`src/rtl/regfile_dump_reader.sv`:
```
// Walks a register address range through one regfile read port and streams each word out on valid/ready.
// Optional trailing XOR checksum beat when REGFILE_DUMP_CSUM_EN is defined.
module regfile_dump_reader #(
    parameter int ADDR_W = 5,
    parameter int DATA_W = 32
) (
    input  logic              clk,
    input  logic              rst,
    input  logic              start,
    input  logic [ADDR_W-1:0] first_addr,
    input  logic [ADDR_W-1:0] last_addr,
    output logic [ADDR_W-1:0] rf_addr,
    input  logic [DATA_W-1:0] rf_rdata,
    output logic              m_valid,
    input  logic              m_ready,
    output logic [DATA_W-1:0] m_data,
    output logic [ADDR_W-1:0] m_addr,
    output logic              m_last,
    output logic              busy,
    output logic              done
);

    typedef enum logic [1:0] {
        IDLE,
        LOAD,
        SEND
`ifdef REGFILE_DUMP_CSUM_EN
        , CSUM
`endif
    } state_t;

    state_t            state, state_n;
    logic [ADDR_W-1:0] ptr, ptr_n;
    logic [ADDR_W-1:0] end_ptr, end_ptr_n;
    logic [DATA_W-1:0] data_n;
    logic [ADDR_W-1:0] addr_n;
    logic              valid_n, last_n, busy_n, done_n;
    logic              is_final, is_final_n;
    logic              capture, finish;
`ifdef REGFILE_DUMP_CSUM_EN
    logic [DATA_W-1:0] csum, csum_n;
`endif

    always_ff @(posedge clk or negedge rst) begin
        if (!rst) begin
            state    <= IDLE;
            ptr      <= '0;
            end_ptr  <= '0;
            m_data   <= '0;
            m_addr   <= '0;
            m_valid  <= 1'b0;
            m_last   <= 1'b0;
            is_final <= 1'b0;
            busy     <= 1'b0;
            done     <= 1'b0;
`ifdef REGFILE_DUMP_CSUM_EN
            csum     <= '0;
`endif
        end else begin
            state    <= state_n;
            ptr      <= ptr_n;
            end_ptr  <= end_ptr_n;
            m_data   <= data_n;
            m_addr   <= addr_n;
            m_valid  <= valid_n;
            m_last   <= last_n;
            is_final <= is_final_n;
            busy     <= busy_n;
            done     <= done_n;
`ifdef REGFILE_DUMP_CSUM_EN
            csum     <= csum_n;
`endif
        end
    end

    always_comb begin
        state_n    = state;
        ptr_n      = ptr;
        end_ptr_n  = end_ptr;
        data_n     = m_data;
        addr_n     = m_addr;
        valid_n    = m_valid;
        last_n     = m_last;
        is_final_n = is_final;
        busy_n     = busy;
        done_n     = 1'b0;
        capture    = 1'b0;
        finish     = 1'b0;
        rf_addr    = '0;
`ifdef REGFILE_DUMP_CSUM_EN
        csum_n     = csum;
`endif

        case (state)
            IDLE: begin
                if (start) begin
                    ptr_n     = first_addr;
                    end_ptr_n = last_addr;
                    busy_n    = 1'b1;
`ifdef REGFILE_DUMP_CSUM_EN
                    csum_n    = '0;
`endif
                    state_n   = LOAD;
                end
            end
            LOAD: begin
                rf_addr = ptr;
                capture = 1'b1;
                state_n = SEND;
            end
            SEND: begin
                rf_addr = ptr;
                if (m_valid && m_ready) begin
                    // Back-to-back capture on handshake keeps one beat per clock.
                    if (!is_final) begin
                        capture = 1'b1;
                    end else begin
`ifdef REGFILE_DUMP_CSUM_EN
                        data_n  = csum;
                        addr_n  = '0;
                        last_n  = 1'b1;
                        state_n = CSUM;
`else
                        finish  = 1'b1;
`endif
                    end
                end
            end
`ifdef REGFILE_DUMP_CSUM_EN
            CSUM: begin
                if (m_valid && m_ready) begin
                    finish = 1'b1;
                end
            end
`endif
            default: state_n = IDLE;
        endcase

        if (capture) begin
            data_n     = rf_rdata;
            addr_n     = ptr;
            valid_n    = 1'b1;
            is_final_n = (ptr == end_ptr);
`ifdef REGFILE_DUMP_CSUM_EN
            last_n     = 1'b0;
            csum_n     = csum ^ rf_rdata;
`else
            last_n     = (ptr == end_ptr);
`endif
            ptr_n      = ptr + 1'b1;
        end

        if (finish) begin
            valid_n = 1'b0;
            last_n  = 1'b0;
            busy_n  = 1'b0;
            done_n  = 1'b1;
            state_n = IDLE;
        end
    end

endmodule
```
`config.mk`:
```
export PLATFORM = ihp-sg13g2
export DESIGN_NAME = regfile_dump_reader
export DESIGN_NICKNAME = d
export VERILOG_FILES = /design/src/rtl/regfile_dump_reader.sv
export SDC_FILE = /design/constraint.sdc
export NUM_CORES = 1
export LEC_CHECK = 0
export ABC_AREA = 1
export ABC_CLOCK_PERIOD_IN_PS = 1110
export BUFFER_PORTS_ARGS = -buffer_cell sg13g2_buf_2
export CORE_MARGIN = 25
export CORE_UTILIZATION = 51
export CTS_CLUSTER_SIZE = 8
export DETAILED_ROUTE_END_ITERATION = 8
export PLACE_DENSITY_LB_ADDON = 0.12
export SLEW_MARGIN = 5
export SYNTH_ARGS = -nofsm -noshare
export SYNTH_HDL_FRONTEND = slang
export SYNTH_SLANG_ARGS = --single-unit
export TNS_END_PERCENT = 50
```
`constraint.sdc`:
```
create_clock -name clk -period 1.11 [get_ports clk]
set_input_delay 0.222 -clock clk [delete_from_list [all_inputs] [get_ports clk]]
set_output_delay 0.222 -clock clk [all_outputs]
set_load 0.05 [all_outputs]
```
==> results.toml, run 1 <==
[run_status]
status = "completed"

[power]
powerDensity_nw_per_um2 = 1550
p_leak_nw = 212
ir_drop_mv = 18.7

[final_layout]
antennaDiodeCount = 0
fillers = 431
synthToLayoutAreaGrowth_pct = 26.1
multi_input_area_sq_um = 1330
seqCellArea_sq_um = 2650
drive_above_1_share_pct = 35.7
fin_nets = 433

[routing]
wl_mm = 9.00
firstDrtPassIters = 4
remaining_drc_errors = 0
wl_metal4_um = 26
vias_per_cell = 4.91
wl_per_cell_um = 23.3
vias = 1899
metal2_length_mm = 4.81
wl_metal3_mm = 4.17
ant_nets = 0
drt_iter0_markers = 71

[timing]
fin_crit_sh_pct = 98.8
timing.final.ws_setup_ns = 0.0138
grt_setup_unrepaired = "true"
skew_ns = 0.00488
holdWs_ns = 0.152
slew_headroom_pct = 92.6
drv_fanout = 0
fmax_mhz = 912
hold_viol = 0
slew_violations = 0
worst_pin_slew_ns = 0.185
period_needed_ns = 1.10
setup_violations = 0

[floorplan]
core_area_sq_um = 8450
die_x_um = 144
rows = 24
die-area_sq_um = 20700
io_pins = 92
die_h_um = 144
tap_cells = 0
initial_core_util_pct = 53.1

[place]
port-buffer-count = 91
dp_slack_ns = 0.0247
place.gp.congestion = 0.522
dp_hpwl_mm = 7.44

[yosys]
ys_types = 20
yosysWarnings = 1
synth.top_cells.by_count = "nand2_1, dfrbpq_1, inv_1, o21ai_1, nor2_1"
yosysSeqAreaShare_pct = 59.0
synthesis.area_sq_um = 4480
synth_seq_cells = 54
yosysMostFrequentCell = "nand2_1"
postSynth.topFlopCell = "dfrbpq_1"
avgSynthCellArea_sq_um = 17.2
yosysTopAreaCellShare_pct = 59.0
yosysTopAreaCell = "dfrbpq_1"
syn_nets = 307
ys_top_cells_by_area = "dfrbpq_1, nand2_1, o21ai_1"
syn_inst = 261

[grt]
grt_pass1_vias = 2060
grt_max_degree = 9
grt_overflow = 0
grt_use_total_pct = 6.09
grt_antenna_before_repair = 0
grt_pass1_wl_mm = 13.6

[clock_tree]
clk_path_buf_depth = 2
htree_num_levels = 3
cts_sinks = 54
cts_tree = "done"
clock_latency_ns = 0.23
path_clk_slew_ns = 0.05
clockRootBuffer = "buf_4"
numCtsBuffers = 9

[setup_path]
rr_worst_depth = 7
worst_setup_path_end_kind = "primary output"
reg2reg_to = "ptr[3]"
crit_path_start_kind = "register"
rrSetupSlack_ns = 0.10
crit_fanout = 6
criticalPathCategory = "register to primary output"
crit_required_ns = 0.89
rr_startpoint = "state[0]"
worst_ep_arrival_time_ns = 0.87

[min_path]
hp-class = "input port to register"
min_path_cells = 3
worstHoldStart = "rf_rdata[15]"
hold_path_end = "m_data[15]"

[run]
drv_cap = 0
-- worst max-delay path: stages (launching register included) --
cell and delay (ns):
dfrbpq_2 0.20, inv_4 0.03, nand2_2 0.05, nor2b_2 0.10, buf_8 0.08, nor2_2 0.08
buf_8 0.10
-- stage by stage --
stage          util [%]  cells  TNS (ns)  cell area (sq um)  power [mW]
4_1_cts            66.4    384         0               5610        8.78
3_3_place_gp       63.4    372         0               5360        7.81
2_1_floorplan         -    261         0               4480        6.95
3_5_place_dp       63.4    372         0               5360        7.89
6_report           66.9    387         0               5650        8.74
5_1_grt            66.9    387    -0.259               5650        9.26
-- routing by layer --
layer	up-vias	GRT usage (%)	share of wire (%)
Metal3	6	9.98	46
Metal4	0	0	0.29
Metal1	1092	-	-
Metal2	801	14.9	53
Metal5	-	0	0
-- state kept, by name (all words and copies together), names as in the netlist --
name	cells
is_final	1
m_valid	1
busy	1
done	1
m_last	1
m_data	32
m_addr	5
end_ptr	5
state	2
ptr	5
-- what timing repair did --
action,4_1_cts,5_1_grt
endpoints found under the setup margin,5,10
hold buffers,0,0
resized for setup,19,4
pin swaps,0,1
setup buffers,1,3
-- cells in the final DEF (no fill, tap or decap), drive strengths merged --
master	count
mux2	3
buf	134
nand2	68
nand3	2
o21ai	39
inv	48
a21oi	8
xnor2	5
nor2b	5
nor3	2
nor2	18
a21o	1
dfrbpq	54
-- logic make-up (layout without fill, tap and decap cells) --
group	after synthesis	count (layout)	share of synthesized area [%]
simple gates	95	95	16.6
buf+inv	56	182	11.8
flops	54	54	59.0
compound gates	48	48	9.79
xor+xnor	5	5	1.62
mux	3	3	1.21
-- report_power, final --
group          total [mW]  switching, mW  internal [mW]
clock               0.693          0.388          0.304
sequential           4.20          0.314           3.89
combinational        3.84           2.47           1.38
total                8.74           3.17           5.57
-- area by class of cell --
type | instances | share of cell area [%]
sequential | 54 | 46.9
timing repair buffer | 125 | 22.4
clock inverter | 2 | 0.193
multi-input combinational | 151 | 23.6
inverter | 46 | 4.59
clock buffer | 9 | 2.31
-- worst max-delay path by stage --
stage                        start          to  depth (start not counted)
final                     state[0]  rf_addr[3]                          6
after global routing      state[0]  rf_addr[3]                          6
after CTS                 state[0]  rf_addr[1]                          6
after detailed placement   m_ready  m_data[20]                          9
after global placement     m_ready   m_data[1]                          9
after floorplan            m_valid      ptr[1]                          9
(Power assumes the default switching activity.)
==> run 2: changes to the inputs <==
--- a/config.mk
+++ b/config.mk
@@ -7,5 +7,5 @@
 export LEC_CHECK = 0
 export ABC_AREA = 1
-export ABC_CLOCK_PERIOD_IN_PS = 1110
+export ABC_CLOCK_PERIOD_IN_PS = 1100
 export BUFFER_PORTS_ARGS = -buffer_cell sg13g2_buf_2
 export CORE_MARGIN = 25
==> constraint.sdc (replaced) <==
create_clock -name clk -period 1.1 [get_ports clk]
set_input_delay 0.165 -clock clk [delete_from_list [all_inputs] [get_ports clk]]
set_output_delay 0.165 -clock clk [all_outputs]
set_load 0.05 [all_outputs]
==> run 2 against run 1 <==
Core utilization down 0.15 points; critical path type unchanged; combinational power barely moved; power up 0.71%.
==> results.toml, run 2 (same netlist as run 1, synthesis figures left out) <==
[timing]
drv_fanout = 0
slew_violations = 0
grt_setup_unrepaired = "true"
worst_pin_slew_ns = 0.318
holdWs_ns = 0.0844
fmax_mhz = 955
setup_violations = 0
hold_viol = 0
skew_ns = 0.00427
timing.final.ws_setup_ns = 0.0531
period_needed_ns = 1.05
fin_crit_sh_pct = 95.2
slew_headroom_pct = 87.3

[clock_tree]
clockRootBuffer = "buf_4"
clk_path_buf_depth = 2
numCtsBuffers = 9
cts_tree = "done"
htree_num_levels = 3
path_clk_slew_ns = 0.05
clock_latency_ns = 0.24
cts_sinks = 54
hold_buffers = 0

[run]
drv_cap = 0

[place]
port-buffer-count = 91
place.gp.congestion = 0.519
placed_area_sq_um = 5360
dp_hpwl_mm = 7.40
dp_slack_ns = 0.0599

[final_layout]
stdcell_area_sq_um = 5640
synthToLayoutAreaGrowth_pct = 25.8
antennaDiodeCount = 0
final_common_cell = "buf_2"
top_register = "m_data"
largest_reg_flops = 32
mostFrequentLayoutCells = "buf_2, nand2_1, dfrbpq_1, inv_1, o21ai_1"
drive_above_1_share_pct = 35.1
fin_nets = 433

[setup_path]
worst_setup_path_end_kind = "primary output"
criticalPathCategory = "register to primary output"
worst_ep_arrival_time_ns = 0.88
crit_fanout = 6
crit_required_ns = 0.94
crit_path_start_kind = "register"

[routing]
wl_metal4_um = 24
drt_iter0_markers = 109
wl_metal3_mm = 4.23
ant_nets = 0
remaining_drc_errors = 0
top_layer = "Metal4"
vias = 1912
wl_mm = 9.00
wl_per_cell_um = 23.3
vias_per_cell = 4.94
metal2_length_mm = 4.74
firstDrtPassIters = 4

[power]
powerDensity_nw_per_um2 = 1560
ir_drop_mv = 13.1
p_leak_nw = 212

[grt]
grt_overflow = 0
grt_max_degree = 9
grt_antenna_before_repair = 0
grt_pass1_wl_mm = 13.4
grt_use_total_pct = 6.13
grt_pass1_vias = 2057

[floorplan]
core_area_sq_um = 8450
die_h_um = 144
initial_core_util_pct = 53.1
rows = 24
die_x_um = 144
tap_cells = 0
io_pins = 92
die-area_sq_um = 20700

[min_path]
hp-class = "input port to register"

[run_status]
status = "completed"
run 2: changes by cell type in the layout (fill, tap and decap cells not counted):
| cell | change |
|---|---|
| buf_8 | -1 |
| buf_2 | -2 |
| buf_4 | +1 |
| buf_1 | +2 |
run 2: final cells by class:
class / instances / area (sq um)
clock buffers: 9 / 131
fillers: 429 / 2810
clock inverters: 2 / 10.9
flip-flops and latches: 54 / 2650
multi-input cells: 151 / 1330
repair buffers: 125 / 1260
inverters: 46 / 259
run 2: critical path: stages (launching register included):
cell and delay (ns):
dfrbpq_2 0.20, inv_4 0.03, nand2_2 0.06, nor2b_2 0.10, buf_8 0.09, nor2_2 0.07, buf_8 0.10
run 2: stage by stage:
| step | setup TNS, ns | total power [mW] | instances | util, % |
|---|---|---|---|---|
| after floorplan | 0 | 7.01 | 261 | - |
| after global placement | 0 | 7.87 | 374 | 63.5 |
| after detailed placement | 0 | 7.94 | 374 | 63.5 |
| after CTS | 0 | 8.69 | 385 | 65.5 |
| after global routing | -0.0584 | 9.32 | 387 | 66.8 |
| final | 0 | 8.80 | 387 | 66.8 |
run 2: metal layers:
metal	global-route usage (%)	vias to the layer above
Metal2	14.6	811
Metal4	0	0
Metal3	10.3	8
Metal1	-	1093
Metal5	0	-
run 2: final timing paths:
kind	startpoint	end	slack (ns)	cells past startpoint
worst max-delay path	state[0]	rf_addr[3]	0.05	6
worst min-delay path	rf_rdata[12]	m_data[12]	0.08	3
worst max register to register	state[0]	end_ptr[1]	0.11	4
worst min register to register	is_final	is_final	0.30	2
max in group asynchronous	rst	m_data[25]	0.58	3
min in group asynchronous	rst	m_addr[1]	0.17	1
run 2: repair_timing:
action | CTS | global route
gates cloned | 0 | 0
endpoints found under the setup margin | 5 | 9
setup buffers | 1 | 2
resized for setup | 6 | 14
run 2: where the power goes:
part           switching (mW)  total [mW]  internal, mW
registers               0.320        4.25          3.92
logic                    2.47        3.85          1.38
clock network           0.402       0.709         0.307
==> run 3: changes to the inputs <==
Settings changed: CORE_UTILIZATION 51 to 52, CTS_BUF_LIST from default to sg13g2_buf_8.
==> run 3 against run 2 <==
Combinational power shrank 4%; critical path depth stayed put; via count shrank 0.94%; cell area is 0.35% lower.
==> results.toml, run 3 (same netlist as run 1, synthesis figures left out) <==
[setup_path]
max_stage_delay_ns = 0.20
worst_setup_path_end_kind = "primary output"
criticalPathCategory = "register to primary output"
slowest_stage = "dfrbpq_2"
crit_required_ns = 0.94
cp_top_family = "buffers and inverters"
worst_ep_arrival_time_ns = 0.90
critPathBufInv = 3
crit_path_start_kind = "register"
crit_chain = "inv_4, nand2_2, nor2b_1, buf_2, nor2_1, buf_4"
crit_fanout = 6

[timing]
hold_viol = 0
slew_violations = 0
grt_setup_unrepaired = "true"
holdWs_ns = 0.153
skew_ns = 0.00336
worst_pin_slew_ns = 0.275
fin_crit_sh_pct = 96.5
fmax_mhz = 942
slew_headroom_pct = 89.0
setup_violations = 0
period_needed_ns = 1.06
drv_fanout = 0

[final_layout]
synthToLayoutAreaGrowth_pct = 25.3
antennaDiodeCount = 0
drive_above_1_share_pct = 35.1
top_register = "m_data"
fillers = 421
mostFrequentLayoutCells = "buf_2, nand2_1, dfrbpq_1, inv_1, o21ai_1"
final_util_pct = 67.2
fin_nets = 425
largest_reg_flops = 32
final_common_cell = "buf_2"

[routing]
drt_iter0_markers = 74
vias_per_cell = 5.00
firstDrtPassIters = 4
vias = 1894
wl_per_cell_um = 23.3
wl_metal3_mm = 3.94
remaining_drc_errors = 0
ant_nets = 0
metal2_length_mm = 4.85
wl_mm = 8.83
wl_metal4_um = 44

[floorplan]
core_area_sq_um = 8360
tap_cells = 0
io_pins = 92
die-area_sq_um = 20400
die_h_um = 143
rows = 24
die_x_um = 143
initial_core_util_pct = 53.6

[grt]
grt_max_degree = 9
grt_pass1_vias = 1956
grt_use_total_pct = 6.01
grt_antenna_before_repair = 0
grt_pass1_wl_mm = 13.0
grt_overflow = 0

[clock_tree]
path_clk_slew_ns = 0.03
clk_path_buf_depth = 2
htree_num_levels = 3
numCtsBuffers = 9
hold_buffers = 0
post-cts-setup-buffers = 0
clockRootBuffer = "buf_8"
clock_latency_ns = 0.17
cts_sinks = 54
cts_tree = "done"

[place]
place.gp.congestion = 0.570
port-buffer-count = 91
dp_hpwl_mm = 7.15

[power]
p_leak_nw = 210
powerDensity_nw_per_um2 = 1600
ir_drop_mv = 14.5

[min_path]
hp-class = "input port to register"

[run]
drv_cap = 0

[run_status]
status = "completed"
run 3: through the flow:
stage	worst slack (ns)	std cells	setup TNS (ns)	power [mW]	cell area [sq um]
CTS	0.00403	379	0	9.03	5580
global placement	0.0964	368	0	7.87	5350
detailed placement	0.0691	368	0	7.94	5350
floorplan	0.0840	261	0	7.01	4480
finish	0.0387	379	0	8.99	5620
global route	-0.0215	379	-0.0481	9.52	5620
run 3: area by class of cell:
cell class                      instances  area [sq um]  area share, %
Clock buffer                            9           212           3.78
Inverter                               46           259           4.62
Sequential cell                        54          2650           47.1
Multi-Input combinational cell        151          1310           23.3
Timing Repair Buffer                  117          1180           20.9
Clock inverter                          2          10.9          0.194
run 3: final timing paths:
path                        startpoint         end  slack (ns)  cells past startpoint
min                        rf_rdata[3]   m_data[3]        0.15                      3
max reg2reg                   state[0]   m_data[6]        0.09                      9
min in group asynchronous          rst  m_data[17]        0.26                      1
max in group asynchronous          rst   m_addr[2]        0.55                      2
max                           state[0]  rf_addr[3]        0.04                      6
min reg2reg                  m_addr[0]   m_addr[0]        0.29                      2
run 3: where the power goes:
part	internal, mW	total (mW)	switching (mW)
clock network	0.607	1.05	0.443
logic	1.26	3.68	2.42
registers	3.94	4.26	0.320
total	5.81	8.99	3.18
run 3: metal layers:
layer	track usage (%)	part of all wire, %
Metal5	0	0
Metal2	15.0	55
Metal4	0	0.50
Metal3	9.60	45
run 3: worst reg2reg max path, stage delays in order (launching register included):
cell and delay, ns:
dfrbpq_2 0.20, inv_4 0.03, nand2_2 0.04, nor2_2 0.04
nand2_2 0.03, nand2_2 0.16, buf_8 0.14, buf_8 0.08
buf_1 0.07, o21ai_1 0.08
run 3: what timing repair did:
item                       in CTS  in global routing
pin swaps                       0                  0
setup endpoints to repair       5                 11
gates resized for setup         2                  8
